`src/rtl/stack_calc_if.sv`:
```
// Command/status bundle for stack_calc: valid/ready command channel plus registered stack status.
interface stack_calc_if #(
  parameter int unsigned WIDTH = 16,
  parameter int unsigned DEPTH = 8
);
  localparam int unsigned DW = $clog2(DEPTH + 1);

  logic             cmd_valid;
  logic             cmd_ready;
  logic [1:0]       cmd;
  logic [3:0]       alu_op;
  logic [WIDTH-1:0] din;
  logic [WIDTH-1:0] top;
  logic [DW-1:0]    depth;
  logic             zero;
  logic             err;
  logic             done;

  modport master (
    output cmd_valid, cmd, alu_op, din,
    input  cmd_ready, top, depth, zero, err, done
  );

  modport slave (
    input  cmd_valid, cmd, alu_op, din,
    output cmd_ready, top, depth, zero, err, done
  );
endinterface

```
`src/rtl/stack_calc.sv`:
```
// RPN calculator: DEPTH-entry operand stack with PUSH/POP/OP/CLEAR commands and a sticky error.
module stack_calc #(
  parameter int unsigned WIDTH = 16,
  parameter int unsigned DEPTH = 8
) (
  input logic         clk,
  input logic         rst,
  stack_calc_if.slave bus
);
  localparam int unsigned DW = $clog2(DEPTH + 1);
  localparam int unsigned AW = $clog2(DEPTH);
  localparam int unsigned SW = $clog2(WIDTH);

  localparam logic [1:0] CmdPush  = 2'b00;
  localparam logic [1:0] CmdPop   = 2'b01;
  localparam logic [1:0] CmdOp    = 2'b10;
  localparam logic [1:0] CmdClear = 2'b11;

  // riscv_alu_constants encodings
  localparam logic [3:0] AluAnd = 4'b0000;
  localparam logic [3:0] AluOr  = 4'b0001;
  localparam logic [3:0] AluAdd = 4'b0010;
  localparam logic [3:0] AluSub = 4'b0110;
  localparam logic [3:0] AluLt  = 4'b0111;
  localparam logic [3:0] AluSrl = 4'b1000;
  localparam logic [3:0] AluSll = 4'b1001;
  localparam logic [3:0] AluSra = 4'b1010;
  localparam logic [3:0] AluXor = 4'b1101;

  typedef enum logic [1:0] {StIdle, StExec, StWrite} state_e;

  state_e           state_q, state_d;
  logic [WIDTH-1:0] stk_q [DEPTH];
  logic [WIDTH-1:0] top_q, op1_q, op2_q, res_q, alu_res, nos_val;
  logic [3:0]       aluop_q;
  logic [DW-1:0]    depth_q;
  logic             zero_q, err_q, done_q;
  logic             accept, full, empty, op_ok, op_start;
  logic [AW-1:0]    push_idx, nos_idx;
  logic [SW-1:0]    shamt;

  always_comb begin
    accept   = bus.cmd_valid && (state_q == StIdle);
    full     = (depth_q == DW'(DEPTH));
    empty    = (depth_q == '0);
    push_idx = AW'(depth_q);
    nos_idx  = AW'(depth_q - DW'(2));
    nos_val  = stk_q[nos_idx];
    case (bus.alu_op)
      AluAnd, AluOr, AluAdd, AluSub, AluLt, AluSrl, AluSll, AluSra, AluXor: op_ok = 1'b1;
      default: op_ok = 1'b0;
    endcase
    op_start = accept && (bus.cmd == CmdOp) && op_ok && (depth_q >= DW'(2));
  end

  always_comb begin
    shamt = op2_q[SW-1:0];
    case (aluop_q)
      AluAnd:  alu_res = op1_q & op2_q;
      AluOr:   alu_res = op1_q | op2_q;
      AluXor:  alu_res = op1_q ^ op2_q;
      AluAdd:  alu_res = op1_q + op2_q;
      AluSub:  alu_res = op1_q - op2_q;
      AluLt:   alu_res = {{(WIDTH-1){1'b0}}, $signed(op1_q) < $signed(op2_q)};
      AluSll:  alu_res = op1_q << shamt;
      AluSrl:  alu_res = op1_q >> shamt;
      AluSra:  alu_res = $unsigned($signed(op1_q) >>> shamt);
      default: alu_res = '0;
    endcase
  end

  always_comb begin
    state_d = state_q;
    case (state_q)
      StIdle:  if (op_start) state_d = StExec;
      StExec:  state_d = StWrite;
      StWrite: state_d = StIdle;
      default: state_d = StIdle;
    endcase
  end

  always_ff @(posedge clk) begin
    if (rst) begin
      state_q <= StIdle;
      depth_q <= '0;
      top_q   <= '0;
      zero_q  <= 1'b0;
      err_q   <= 1'b0;
      done_q  <= 1'b0;
      op1_q   <= '0;
      op2_q   <= '0;
      res_q   <= '0;
      aluop_q <= '0;
    end else begin
      state_q <= state_d;
      done_q  <= 1'b0;
      case (state_q)
        StIdle: begin
          if (accept) begin
            // A valid OP reports done only after its WRITE cycle
            done_q <= !op_start;
            unique case (bus.cmd)
              CmdPush: begin
                if (!full) begin
                  depth_q <= depth_q + DW'(1);
                  top_q   <= bus.din;
                  zero_q  <= (bus.din == '0);
                end else begin
                  err_q <= 1'b1;
                end
              end
              CmdPop: begin
                if (!empty) begin
                  depth_q <= depth_q - DW'(1);
                  top_q   <= (depth_q >= DW'(2)) ? nos_val : '0;
                  zero_q  <= (depth_q >= DW'(2)) && (nos_val == '0);
                end else begin
                  err_q <= 1'b1;
                end
              end
              CmdOp: begin
                if (op_start) begin
                  op1_q   <= nos_val;
                  op2_q   <= top_q;
                  aluop_q <= bus.alu_op;
                end else begin
                  err_q <= 1'b1;
                end
              end
              CmdClear: begin
                depth_q <= '0;
                top_q   <= '0;
                zero_q  <= 1'b0;
                err_q   <= 1'b0;
              end
            endcase
          end
        end
        StExec: res_q <= alu_res;
        StWrite: begin
          depth_q <= depth_q - DW'(1);
          top_q   <= res_q;
          zero_q  <= (res_q == '0);
          done_q  <= 1'b1;
        end
        default: ;
      endcase
    end
  end

  // Storage needs no reset: entries above depth are never observed
  always_ff @(posedge clk) begin
    if (!rst) begin
      if (accept && (bus.cmd == CmdPush) && !full) begin
        stk_q[push_idx] <= bus.din;
      end else if (state_q == StWrite) begin
        stk_q[nos_idx] <= res_q;
      end
    end
  end

  assign bus.cmd_ready = (state_q == StIdle);
  assign bus.top       = top_q;
  assign bus.depth     = depth_q;
  assign bus.zero      = zero_q;
  assign bus.err       = err_q;
  assign bus.done      = done_q;
endmodule

```
`src/flat_wrapper.sv`:
```
// flat-port wrapper written by rule: the top's interface ports become plain ports
module stack_calc_flat 
#(
  parameter int unsigned WIDTH = 16,
  parameter int unsigned DEPTH = 8
)
  (clk, rst, bus_cmd_valid, bus_cmd, bus_alu_op, bus_din, bus_cmd_ready, bus_top, bus_depth, bus_zero, bus_err, bus_done);
  stack_calc_if #(.WIDTH(WIDTH), .DEPTH(DEPTH)) bus_i ();
  input logic clk;
  input logic rst;
  input wire logic [$bits(bus_i.cmd_valid)-1:0] bus_cmd_valid;
  input wire logic [$bits(bus_i.cmd)-1:0] bus_cmd;
  input wire logic [$bits(bus_i.alu_op)-1:0] bus_alu_op;
  input wire logic [$bits(bus_i.din)-1:0] bus_din;
  output wire logic [$bits(bus_i.cmd_ready)-1:0] bus_cmd_ready;
  output wire logic [$bits(bus_i.top)-1:0] bus_top;
  output wire logic [$bits(bus_i.depth)-1:0] bus_depth;
  output wire logic [$bits(bus_i.zero)-1:0] bus_zero;
  output wire logic [$bits(bus_i.err)-1:0] bus_err;
  output wire logic [$bits(bus_i.done)-1:0] bus_done;
  assign bus_i.cmd_valid = bus_cmd_valid;
  assign bus_i.cmd = bus_cmd;
  assign bus_i.alu_op = bus_alu_op;
  assign bus_i.din = bus_din;
  assign bus_cmd_ready = bus_i.cmd_ready;
  assign bus_top = bus_i.top;
  assign bus_depth = bus_i.depth;
  assign bus_zero = bus_i.zero;
  assign bus_err = bus_i.err;
  assign bus_done = bus_i.done;
  stack_calc #(.WIDTH(WIDTH), .DEPTH(DEPTH)) u_core (.clk(clk), .rst(rst), .bus(bus_i));
endmodule
```
`config.mk`:
```
export PLATFORM = ihp-sg13g2
export DESIGN_NAME = stack_calc_flat
export DESIGN_NICKNAME = d
export VERILOG_FILES = /design/src/rtl/stack_calc_if.sv /design/src/rtl/stack_calc.sv /design/src/flat_wrapper.sv
export SDC_FILE = /design/constraint.sdc
export NUM_CORES = 1
export LEC_CHECK = 0
export CAP_MARGIN = 20
export CORE_ASPECT_RATIO = 0.8
export CORE_MARGIN = 20
export CORE_UTILIZATION = 32
export DETAILED_ROUTE_END_ITERATION = 16
export DONT_BUFFER_PORTS = 1
export PLACE_DENSITY = 0.52
export SLEW_MARGIN = 20
export SYNTH_ARGS = -nofsm -noshare
export SYNTH_HDL_FRONTEND = slang
export SYNTH_SLANG_ARGS = --single-unit
```
`constraint.sdc`:
```
create_clock -name clk -period 1.8 [get_ports clk]
set_input_delay 0.18 -clock clk [delete_from_list [all_inputs] [get_ports clk]]
set_output_delay 0.18 -clock clk [all_outputs]
set_load 0.01 [all_outputs]
```
; ---- After elaboration in Yosys (flattened, before gate mapping)
; Memories as Yosys holds them, arrays and structs flattened.
; Cells that the tools add are included.
; Widths: inputs -> output; s select.
[word_totals]
mem_count = 2
mem_bits_ro = 16
out_inout_bits = 24
regBits = 77
word_cells = 103
ram_bits = 128
latchBits = 0
inputBits = 25
[classes]
multipliers = 0
n_mux = 35
bitwise = 3
n_reduce_logical = 21
magnitude_cmp = 2
n_addsub = 5
eq_ne = 22
div = 0
shifts = 3
[memory_table]
columns = memory, words, word_bits, read_ports, rd_ports_with_merged_regs, write_ports, line
row1 = u_core.stk_q, 8, 16, 1, 0, 1, stack_calc.sv:33  ; logic [WIDTH-1:0] stk_q [DEPTH];
row2 = (no name shown), 16, 1, 1, 0, 0, stack_calc.sv:49  ; case (bus.alu_op)
[ops]
columns = op, n
row1 = $pmux 16 s9, 1
row2 = $mux 16, 5
row3 = $logic_not 16->1, 3
row4 = $pmux 16 s3, 1
row5 = $pmux 16 s2, 1
row6 = $eq 4x4->1 const B, 5
row7 = $add 16x16->16, 1
row8 = $and 16x16->16, 1
row9 = $lt 16x16->1, 1
row10 = $or 16x16->16, 1
row11 = $reduce_or 16->1, 1
row12 = $shl 16x4->16, 1
row13 = $shr 16x4->16, 1
row14 = $sshr 16x4->16, 1
row15 = $sub 16x16->16, 1
row16 = $xor 16x16->16, 1
row17 = $mux 1, 15
row18 = $mux 4, 3
row19 = $pmux 4 s3, 1
row20 = $reduce_and 5->1, 2
row21 = $eq 4x3->1 const B, 2
row22 = $logic_not 4->1, 2
row23 = $ne 2x1->1 const B, 4
row24 = $pmux 4 s2, 1
row25 = other kinds (22), 35

; ---- Logic depth before layout (Yosys ltp)
; Gate-level depths: netlist of run 1.
[depth]
word_depth = 9
depth_mapped = 12
depth_no_buf = 10

; ---- Least setup slack after synthesis of run 1
; Ideal clock, no wire load.
[synth_path]
path_type = register to register
from = reg u_core.depth_q[0] (netlist: u_core.bus.depth[0])
to = reg u_core.zero_q (netlist: u_core.bus.zero)
required_time_ns = 1.662
period_less_slack_ns = 1.744
stages_incl_launch_ff = 9
n_path_buf = 3
t_arrival_ns = 1.606
path_slack_ns = 0.056
setup_ns = 0.138
cell_sequence = dfrbpq_1 -> buf_2 -> buf_2 -> buf_2 -> mux4_1 -> mux2_1 -> nor4_1 -> nand4_1 -> a221oi_1
[synth_between]
elab_chain_cells = 8
word_cells_on_any_way = 14
classes_between = 1 x add/sub / 1 x order compare / 3 x eq/ne / 4 x mux / 4 x reduce/logical / 1 x memory
[synth_lines]
columns = item, line
row1 = "start, declared", stack_calc.sv:36  ; logic [DW-1:0] depth_q;
row2 = "start signal, assigned", stack_calc.sv:105  ; depth_q <= depth_q + DW'(1);
row3 = "start signal, assigned", stack_calc.sv:114  ; depth_q <= depth_q - DW'(1);
row4 = "start signal, assigned", stack_calc.sv:141  ; depth_q <= depth_q - DW'(1);
row5 = $sub 3x2->3, stack_calc.sv:47  ; nos_idx = AW'(depth_q - DW'(2));
row6 = $mem_v2 8x16, -
row7 = $logic_not 16->1, stack_calc.sv:116  ; zero_q <= (depth_q >= DW'(2)) && (nos_val == '0);
row8 = $logic_and 1x1->1, stack_calc.sv:116
row9 = $mux 1, stack_calc.sv:113  ; if (!empty) begin
row10 = $pmux 1 s3, stack_calc.sv:102  ; unique case (bus.cmd)
row11 = $mux 1, stack_calc.sv:99  ; if (accept) begin
row12 = $pmux 1 s2, stack_calc.sv:97  ; case (state_q)
row13 = "end signal, assigned", stack_calc.sv:107  ; zero_q <= (bus.din == '0);
row14 = "end signal, assigned", stack_calc.sv:116
row15 = "end signal, assigned", stack_calc.sv:143  ; zero_q <= (res_q == '0);
row16 = "end, declared", stack_calc.sv:37  ; logic zero_q, err_q, done_q;
; Several ways; a longest one is shown, not always the timed one. The select of a mux whose other input is x is not followed.
; A chain may end at the register's enable or synchronous reset.

; ---- Worst setup path in the final report of run 1
[layout_path]
from = reg u_core.op2_q[1]
to = reg u_core.res_q[9]
[layout_between]
elab_chain_cells = 2
word_cells_on_any_way = 6
classes_between = 2 x add/sub / 3 x shift / 1 x mux
[layout_lines]
columns = item, line
row1 = "start, declared", stack_calc.sv:34  ; logic [WIDTH-1:0] top_q, op1_q, op2_q, res_q, alu_res, nos_val;
row2 = "start signal, assigned", stack_calc.sv:124  ; op2_q <= top_q;
row3 = "$sub 16x16->16, or another cell as far along", stack_calc.sv:63  ; AluSub: alu_res = op1_q - op2_q;
row4 = $pmux 16 s9 (*), stack_calc.sv:58  ; case (aluop_q)
row5 = "end signal, assigned", stack_calc.sv:139  ; StExec: res_q <= alu_res;
row6 = "end, declared", stack_calc.sv:34
; Every way passes the cells marked *; elsewhere a longest branch is shown, timed or not.

==> results_dict.tcl, run 1 <==
set metrics [dict create \
    firstDrtPassIters 4 \
    insertion_delay_ns 0.26 \
    cts.sinks 205 \
    hold_slack_ns 0.0179 \
    synth-seq-cells 205 \
    clock_skew_ns 0.00755 \
    fp.dieArea_sq_um 98200 \
    antenna_found_initial 0 \
    slew_viol_final 0 \
    detail-route-antenna-nets 0 \
    setup_ws_ns -0.150 \
    hold_buffers 0 \
    comb_power_share 0.092 \
    peakVddDrop_uv 11300 \
    row_count 63 \
    p_sw_mw 2.25 \
    dr_total_vias 12600 \
    port_buffers 0 \
    ioPinCount 49 \
    wl_microns 63700 \
    dieWidth_microns 345 \
    hpwlAfterDp_microns 50600 \
    clock_power_share 0.336 \
    syn_area_per_cell_sq_um 14.7 \
    crit_path_start_kind "flop" \
    crit_start "u_core.op2_q[1]$_SDFFE_PP0P_" \
    cap_violations 0 \
    report.final.hold_viol_count 0 \
    ff2ff_path_depth 15 \
    yosys.area.top_type "dfrbpq_1" \
    worst-setup-path-type "flop to flop" \
    timing.rr.end "u_core.res_q[9]$_SDFFE_PP0P_" \
    crit_arrival_ns 2.07 \
    route.detailed.drc 0 \
    grt_first_pass_wirelength_microns 94600 \
    syn_area_sq_um 23900 \
    max_freq_ghz 0.513 \
    slew_headroom 0.816 \
    max_stage_delay_ns 0.26 \
    p_leak_nw 2860 \
    cp.required_ns 1.92 \
    grt_start_max_net_pins 80 \
    place_congestion 0.522 \
    core_sq_um 72600 \
    crit_slowest_cell "a221oi_1" \
    mostFrequentLayoutCells "nor2_1 (228), buf_1 (227), a21oi_1 (208)" \
    power_frac_seq 0.572 \
    cts.clk_slew.worst_paths_ns 0.03 \
    start_util 0.329 \
    first_global_vias 13100 \
    drive_gt1_frac 0.0879 \
    yosys-top-cells-area "dfrbpq_1 (42%), a21oi_1 (8.1%), nor2_1 (7.1%), mux4_1 (6.1%), o21ai_1 (5.7%)" \
    n_antenna_cell 0 \
    ys.flop_type "dfrbpq_1" \
    fin_crit_sh 1.08 \
    cts_inserted_buffers 31 \
    violations "setup timing" \
    rsz0062_at_grt "yes" \
    hold_path_class "input pin to flop" \
    grt-ovfl-total 0 \
    fin_util 0.396 \
    ys_warn_count 1 \
    nFillCells 4633 \
    synth_top_cell_area_share 0.421 \
    yosysSeqAreaShare 0.421 \
    r2r_slack_ns -0.15 \
    drt_iter0_markers 632 \
    power.density_nw_per_um2 430 \
    taps 0 \
    cts_buffer_depth 3 \
    htreeDepth 2 \
    synth_cell_types 35 \
    worstMarginPinSlew_ns 0.463 \
    crit_path_max_fanout 4 \
    syn_inst 1621 \
    status "finished with violations" \
    multi_input_area_sq_um 12500 \
    seq_area_sq_um 10100 \
    viasPerCell 6.22 \
    cts_tree "done" \
    timing.rr.start "u_core.op2_q[1]$_SDFFE_PP0P_" \
    area_growth_pct 20.3 \
    internal_power_mw 10.1 \
    drv_fanout 0 \
    cp_cell_sequence "nand2b_1, a221oi_1, buf_2, o21ai_1, a221oi_1, buf_8, buf_1, buf_8, buf_8, nand2_2, nand3_1, a21oi_1, mux2_1, o21ai_1, a221oi_1" \
    grt_usage 0.0827 \
    finalSetupViolCount 10 \
    cp-endpoint "u_core.res_q[9]$_SDFFE_PP0P_" \
    final_common_cell "nor2_1" \
    cts_root_buf "buf_16" \
    cp-end-kind "flop" \
    period_needed_ns 1.95 \
    nNetsFinal 2050 \
    die_h_microns 284 \
    avgRoutedWirePerCell_microns 31.5 \
    swShare 0.182 \
]
[flip-flops by register name (all words and copies together) (netlist names)]
register,count
u_core.bus.zero,1
u_core.bus.done,1
u_core.res_q,16
u_core.bus.depth,4
u_core.state_q,2
u_core.aluop_q,4
u_core.op2_q,16
u_core.bus.top,16
u_core.stk_q,128
u_core.op1_q,16
u_core.bus.err,1
[cells by family after synthesis]
kind of cell    count (synthesis)  share of synthesized area
simple gates                  649                      0.223
compound gates                459                      0.190
buf+inv                       210                     0.0634
flops                         205                      0.421
mux                            77                     0.0903
xor+xnor                       20                     0.0122
other cells                     1                   0.000304
[power by group through the flow]
| stage | clock (mW) | sequential (mW) | combinational, mW |
|---|---|---|---|
| after global placement | 0 | 7.12 | 1.08 |
| after detailed placement | 0 | 7.12 | 1.10 |
| final | 4.15 | 7.07 | 1.14 |
| after global routing | 4.38 | 7.11 | 1.26 |
| after floorplan | 0 | 7.03 | 0.815 |
| after CTS | 4.21 | 7.08 | 1.11 |
[cells in the mapped netlist (3+ instances only)]
master	instances
nor2_1	235
a21oi_1	212
dfrbpq_1	205
nand2_1	187
o21ai_1	151
buf_1	138
nor3_1	69
inv_1	52
a221oi_1	49
nor2b_1	40
mux2_1	39
mux4_1	38
a22oi_1	35
nor4_1	27
nand2b_1	22
nand3_1	16
xnor2_1	14
buf_2	13
a21o_1	12
or2_1	11
and2_1	10
nand4_1	6
xor2_1	6
nand3b_1	5
or4_1	5
buf_4	4
nor3_2	4
and4_1	3
nor4_2	3
[area by class of cell]
class,instances,share of cell area
flip-flops and latches,205,0.350
clock buffers,34,0.0529
tie cells,205,0.0518
inverters,53,0.0102
repair buffers,324,0.101
multi-input cells,1205,0.435
[stage by stage]
step | power, mW | setup slack [ns] | instance area (sq um) | TNS [ns] | cells
after floorplan | 7.85 | 0.0559 | 25400 | 0 | 1825
after global placement | 8.20 | -0.0755 | 26700 | -0.379 | 1968
after detailed placement | 8.23 | -0.126 | 26700 | -0.675 | 1968
after CTS | 12.4 | -0.138 | 28400 | -0.839 | 2023
after global routing | 12.7 | -0.292 | 28700 | -2.41 | 2026
final | 12.4 | -0.150 | 28700 | -1.16 | 2026
[worst min-delay path by stage]
stage	from	slack, ns	cells after the start	end
final	rst	0.02	1	u_core.op2_q[11]$_SDFFE_PP0P_
after global routing	bus_alu_op[2]	0.002	2	u_core.aluop_q[2]$_SDFFE_PP0P_
after CTS	bus_alu_op[2]	0.004	2	u_core.aluop_q[2]$_SDFFE_PP0P_
after detailed placement	u_core.stk_q[1][12]$_DFFE_PP_	0.28	2	u_core.stk_q[1][12]$_DFFE_PP_
after global placement	u_core.stk_q[7][2]$_DFFE_PP_	0.27	2	u_core.stk_q[7][2]$_DFFE_PP_
after floorplan	u_core.stk_q[1][10]$_DFFE_PP_	0.26	2	u_core.stk_q[1][10]$_DFFE_PP_
[routing by layer]
layer / part of all wire / up-vias / global-route usage / wire (microns)
Metal1: - / 6478 / - / -
Metal3: 0.52 / 239 / 0.159 / 33100
Metal5: 0.0051 / - / 0.00140 / 323
Metal4: 0.019 / 12 / 0.000172 / 1200
Metal2: 0.46 / 5870 / 0.170 / 29100
[worst max-delay path: cells and delay by family, from the launching register on]
kind / cells / cell delay (ns)
mux: 1 / 0.14
compound gates: 6 / 0.78
flops: 1 / 0.19
simple gates: 3 / 0.19
buf+inv: 5 / 0.51
[repair_timing]
action | CTS | global route
endpoints found under the setup margin | 14 | 110
resized for setup | 21 | 53
setup buffers | 26 | 7
pin swaps | 34 | 33
No activity file was read; power rests on OpenSTA's default activity.
==> run 2: changes to the inputs <==
ABC_AREA = 1   (was unset)
==> run 2 against run 1 <==
Highest routed layer unchanged. Non-clock buffer count rose by 51. Critical endpoint is now u_core.res_q[13]$_SDFFE_PP0P_. Synthesized cell count rose by 8.5%. Maximum frequency fell by 3.8%. Critical path depth rose by 3. The run still ends with setup timing unresolved. Largest cell class unchanged. Sequential share of layout area barely moved. Sequential cell count did not move.
==> results_dict.tcl, run 2 <==
set metrics [dict create \
    status "finished with violations" \
    violations "setup timing" \
    insertion_delay_ns 0.26 \
    cts_root_buf "buf_16" \
    area_growth_pct 22.6 \
    taps 0 \
    slew_viol_final 0 \
    setup_ws_ns -0.226 \
    max_freq_ghz 0.493 \
    grt-ovfl-total 0 \
    muxShareOfSynthArea 0.0109 \
    synth_xor_area_frac 0.00558 \
    grt_start_max_net_pins 13 \
    crit_path_max_fanout 4 \
    route.detailed.drc 0 \
    grt_first_pass_wirelength_microns 95600 \
    ys_warn_count 1 \
    wl_metal3_microns 33400 \
    synth-compound-area-share 0.217 \
    p_sw_mw 2.63 \
    synth_comb_area_leader "simple AND/OR/NAND/NOR gates" \
    hpwlAfterDp_microns 51800 \
    synth_top_cell_area_share 0.429 \
    drive_gt1_frac 0.111 \
    antenna_found_initial 0 \
    power.density_nw_per_um2 448 \
    regMostFlops "u_core.stk_q" \
    preCtsSetupSlack_ns -0.199 \
    dr_total_vias 13200 \
    n_antenna_cell 0 \
    final_common_cell "o21ai_1" \
    grt_usage 0.0856 \
    clock_power_share 0.324 \
    port_buffers 0 \
    hold_path_class "input pin to flop" \
    power_frac_seq 0.548 \
    report.final.hold_viol_count 0 \
    period_needed_ns 2.03 \
    row_count 63 \
    synth_cell_types 35 \
    cts.sinks 205 \
    start_util 0.326 \
    yosys.area_share.simple 0.235 \
    cts.clk_slew.worst_paths_ns 0.03 \
    cap_violations 0 \
    yosysSeqAreaShare 0.429 \
    comb_power_share 0.127 \
    die_h_microns 282 \
    place_congestion 0.524 \
    wl_metal2_microns 28500 \
    firstDrtPassIters 6 \
    core_sq_um 71900 \
    swShare 0.204 \
    dr.max_layer_used "Metal5" \
    slew_headroom 0.752 \
    cts_buffer_depth 3 \
    htreeDepth 2 \
    cts_inserted_buffers 31 \
    ys.flop_type "dfrbpq_1" \
    cp.required_ns 1.94 \
    worst-setup-path-type "flop to flop" \
    yosys-top-cells-area "dfrbpq_1 (43%), o21ai_1 (12%), nand2_1 (8.8%), a21oi_1 (6.5%), inv_1 (4.1%)" \
    worstMarginPinSlew_ns 0.621 \
    nNetsFinal 2254 \
    detail-route-antenna-nets 0 \
    clock_skew_ns 0.00708 \
    dr_wl_metal4_microns 2010 \
    mostFrequentLayoutCells "o21ai_1 (305), nand2_1 (274), buf_1 (273)" \
    synth-seq-cells 205 \
    syn_inst 1758 \
    largest_register_ff_count 128 \
    peakVddDrop_uv 13900 \
    cts_tree "done" \
    avgRoutedWirePerCell_microns 28.9 \
    crit_path_start_kind "flop" \
    dieWidth_microns 342 \
    fin_crit_sh 1.13 \
    first_global_vias 13500 \
    p_leak_nw 2810 \
    fin_util 0.399 \
    rsz0062_at_grt "yes" \
    crit_arrival_ns 2.16 \
    wl_microns 64400 \
    yosys.area.top_type "dfrbpq_1" \
    syn_area_sq_um 23400 \
    synth_most_common_cell "o21ai_1" \
    viasPerCell 5.91 \
    cp-end-kind "flop" \
    ioPinCount 49 \
    internal_power_mw 10.2 \
    drt_iter0_markers 731 \
    finalSetupViolCount 7 \
    drv_fanout 0 \
    syn_area_per_cell_sq_um 13.3 \
    fp.dieArea_sq_um 96500 \
    yosys-top-cells-count "o21ai_1 (305), nand2_1 (285), dfrbpq_1 (205)" \
]
[run 2: cell types whose count changed in the layout (fill, tap and decap cells not counted), moves of 46 or more]
cell,previous run,this run
a21oi_1,208,158
nand2_1,184,274
o21ai_1,151,305
nand3_1,16,97
buf_1,227,273
nor3_1,64,13
inv_1,51,171
nor2_1,228,105
[run 2: stage by stage]
| step | hold slack [ns] | instances | TNS [ns] | instance area, sq um | power [mW] |
|---|---|---|---|---|---|
| 6_report | 0.0680 | 2230 | -1.02 | 28700 | 12.9 |
| 2_1_floorplan | 0.266 | 1962 | 0 | 24900 | 8.04 |
| 4_1_cts | 0.0275 | 2226 | -0.937 | 28300 | 12.8 |
| 3_3_place_gp | 0.254 | 2146 | -1.69 | 26300 | 8.60 |
| 5_1_grt | 0.0310 | 2230 | -2.35 | 28700 | 13.3 |
| 3_5_place_dp | 0.251 | 2146 | -3.02 | 26300 | 8.63 |
[run 2: what timing repair did]
action,4_1_cts,5_1_grt
pin swaps,18,31
resized for setup,18,81
setup buffers,45,19
setup endpoints to repair,81,72
hold buffers,3,0
hold endpoints to repair,12,0
[run 2: final timing paths]
kind                                               startpoint                        endpoint  slack (ns)  cells past startpoint
worst max-delay path             u_core.op1_q[1]$_SDFFE_PP0P_   u_core.res_q[13]$_SDFFE_PP0P_       -0.23                     18
worst min-delay path                            bus_alu_op[1]  u_core.aluop_q[1]$_SDFFE_PP0P_        0.07                      2
worst max register to register   u_core.op1_q[1]$_SDFFE_PP0P_   u_core.res_q[13]$_SDFFE_PP0P_       -0.23                     18
worst min register to register  u_core.stk_q[0][11]$_DFFE_PP_   u_core.stk_q[0][11]$_DFFE_PP_        0.28                      2
[run 2: kinds of logic after synthesis]
family / Yosys count
AOI/OAI and AO/OA: 537
muxes: 14
xor gates and xnor gates: 9
other: 1
buffers and inverters: 321
and+or+nand+nor: 671
DFF: 205
[run 2: critical path, cell delays in order, from the launching register on]
cell	delay [ns]
dfrbpq_2	0.20
xnor2_1	0.12
nor2_2	0.08
a21oi_2	0.05
nand2_2	0.04
nand3_1	0.11
nand3_1	0.08
nand3_1	0.13
nand3_1	0.08
nand3_1	0.13
nand2b_2	0.06
nand3_1	0.14
nand2b_2	0.07
nand3_1	0.15
buf_1	0.12
a21oi_2	0.07
nor3_2	0.04
nor4_2	0.15
a21oi_1	0.09
[run 2: power groups by stage]
stage	sequential (mW)	combinational, mW	clock (mW)
global placement	7.09	1.51	0
floorplan	7.03	1.01	0
detailed placement	7.10	1.52	0
global route	7.09	1.82	4.37
finish	7.05	1.64	4.17
CTS	7.06	1.55	4.21
[run 2: layout make-up]
type | count | area [sq um]
Sequential cell | 205 | 10100
Inverter | 180 | 1030
Fill cell | 4688 | 43200
Timing Repair Buffer | 375 | 3310
Multi-Input combinational cell | 1231 | 11300
Clock buffer | 34 | 1520
Tie cell | 205 | 1490
[run 2: metal layers]
metal | vias up | track usage
Metal1 | 6759 | -
Metal4 | 22 | 0.00131
Metal5 | - | 0.00159
Metal3 | 308 | 0.164
Metal2 | 6096 | 0.176
==> run 3: changes to the inputs <==
CORE_UTILIZATION = 41   (was 32)
PLACE_DENSITY = 0.63   (was 0.52)
SETUP_SLACK_MARGIN = 0.2   (was unset)
==> run 3 against run 2 <==
The run still ends with setup timing unresolved. Sequential cell count unchanged. First-iteration DRC count decreased by 0.55%. Cell count increased by 1.5%. Register-to-register slack got worse by 0.05 ns. Die area decreased by 19%. Combinational power increased by 5%. Worst hold slack got worse by 0.036 ns. Clock power decreased by 7.4%. Worst setup slack got worse by 0.048 ns.
==> results_dict.tcl, run 3 (synthesis gave the netlist of run 2 again) <==
set metrics [dict create \
    firstDrtPassIters 5 \
    clock_skew_ns 0.00603 \
    insertion_delay_ns 0.30 \
    nNetsFinal 2288 \
    port_buffers 0 \
    worstMarginPinSlew_ns 0.590 \
    setup_ws_ns -0.274 \
    crit_path_start_kind "flop" \
    hpwlAfterDp_microns 46400 \
    htreeDepth 2 \
    dieWidth_microns 307 \
    cap_violations 0 \
    place_congestion 0.554 \
    hold_path_class "input pin to flop" \
    max_freq_ghz 0.482 \
    row_count 55 \
    status "finished with violations" \
    cts.sinks 205 \
    fin_crit_sh 1.15 \
    grt_first_pass_wirelength_microns 89000 \
    power.density_nw_per_um2 427 \
    mostFrequentLayoutCells "o21ai_1 (305), buf_1 (269), nand2_1 (267)" \
    final_common_cell "o21ai_1" \
    finalSetupViolCount 11 \
    antenna_found_initial 0 \
    dr_total_vias 13400 \
    report.final.hold_viol_count 0 \
    taps 0 \
    preCtsSetupSlack_ns -0.177 \
    violations "setup timing" \
    route.detailed.drc 0 \
    cts_buffer_depth 3 \
    avgRoutedWirePerCell_microns 26.5 \
    crit_path_max_fanout 3 \
    cp-end-kind "flop" \
    peakVddDrop_uv 9320 \
    seq_area_sq_um 10100 \
    drive_gt1_frac 0.140 \
    nFillCells 3277 \
    start_util 0.422 \
    n_antenna_cell 0 \
    grt_start_max_net_pins 23 \
    grt-ovfl-total 0 \
    cts.clk_slew.worst_paths_ns 0.03 \
    drt_iter0_markers 727 \
    period_needed_ns 2.07 \
    die_h_microns 254 \
    regMostFlops "u_core.stk_q" \
    slew_headroom 0.765 \
    core_sq_um 55500 \
    first_global_vias 13100 \
    cts_root_buf "buf_8" \
    p_leak_nw 1770 \
    detail-route-antenna-nets 0 \
    ioPinCount 49 \
    wl_microns 60000 \
    largest_register_ff_count 128 \
    viasPerCell 5.90 \
    crit_arrival_ns 2.23 \
    cts_inserted_buffers 31 \
    grt_usage 0.0968 \
    rsz0062_at_grt "yes" \
    cts_tree "done" \
    fp.dieArea_sq_um 77900 \
    area_growth_pct 26.5 \
    cp.required_ns 1.96 \
    drv_fanout 0 \
    slew_viol_final 0 \
    power_mw 12.6 \
    worst-setup-path-type "flop to flop" \
    multi_input_area_sq_um 11400 \
]
==> run 3: cell count changes in the layout (fill, tap and decap cells not counted), sizes merged <==
cell         change
buf             +35
dlygate4sd3      -1
==> run 3: final cells by class <==
type,count,area share
multi-input cells,1231,0.385
flip-flops and latches,205,0.340
repair buffers,409,0.142
tie cells,205,0.0503
clock buffers,34,0.0477
inverters,180,0.0349
==> run 3: final timing paths <==
kind | from | to | cells past startpoint | slack, ns
worst min register to register | u_core.stk_q[6][2]$_DFFE_PP_ | u_core.stk_q[6][2]$_DFFE_PP_ | 2 | 0.29
worst min-delay path | bus_alu_op[2] | u_core.aluop_q[2]$_SDFFE_PP0P_ | 2 | 0.03
worst max-delay path | u_core.op1_q[1]$_SDFFE_PP0P_ | u_core.res_q[1]$_SDFFE_PP0P_ | 20 | -0.27
worst max register to register | u_core.op1_q[1]$_SDFFE_PP0P_ | u_core.res_q[1]$_SDFFE_PP0P_ | 20 | -0.27
==> run 3: repair_timing <==
action	CTS	global route
endpoints found under the hold margin	22	1
endpoints found under the setup margin	149	176
pin swaps	28	51
hold buffers	1	1
gates resized for setup	101	109
setup buffers	69	49
==> run 3: layer usage <==
metal / up-vias / wire (microns) / global-route usage
Metal5: - / 152 / 0.000617
Metal4: 11 / 2560 / 0.00272
Metal3: 363 / 29300 / 0.175
Metal2: 6161 / 28000 / 0.212
Metal1: 6815 / - / -
==> run 3: per-stage QoR <==
stage,util,setup TNS (ns),instance area [sq um],hold slack (ns),instances
after floorplan,-,0,24900,0.266,1962
after global placement,0.468,-0.301,26000,0.247,2106
after detailed placement,0.468,-0.797,26000,0.248,2106
after CTS,0.514,-0.583,28500,0.00364,2210
after global routing,0.534,-3.77,29600,0.0119,2264
final,0.534,-1.96,29600,0.0315,2264
==> run 3: report_power, final <==
group / total [mW] / switching, mW / internal [mW]
registers: 7.06 / 0.201 / 6.86
logic: 1.72 / 0.984 / 0.733
clock network: 3.86 / 1.37 / 2.49
total: 12.6 / 2.55 / 10.1
==> run 3: worst max-delay path, cell delays in order (launching register included) <==
cell and delay, ns:
dfrbpq_2 0.19, xnor2_1 0.14, nor2_2 0.11, buf_1 0.08, buf_1 0.07, buf_1 0.06
buf_1 0.07, buf_2 0.08, buf_2 0.07, buf_2 0.07, buf_1 0.06, buf_1 0.08
buf_1 0.07, buf_1 0.07, buf_1 0.07, buf_1 0.07, nand3b_1 0.07, nor2b_2 0.10
nand4_1 0.10, a221oi_1 0.18, a221oi_1 0.13
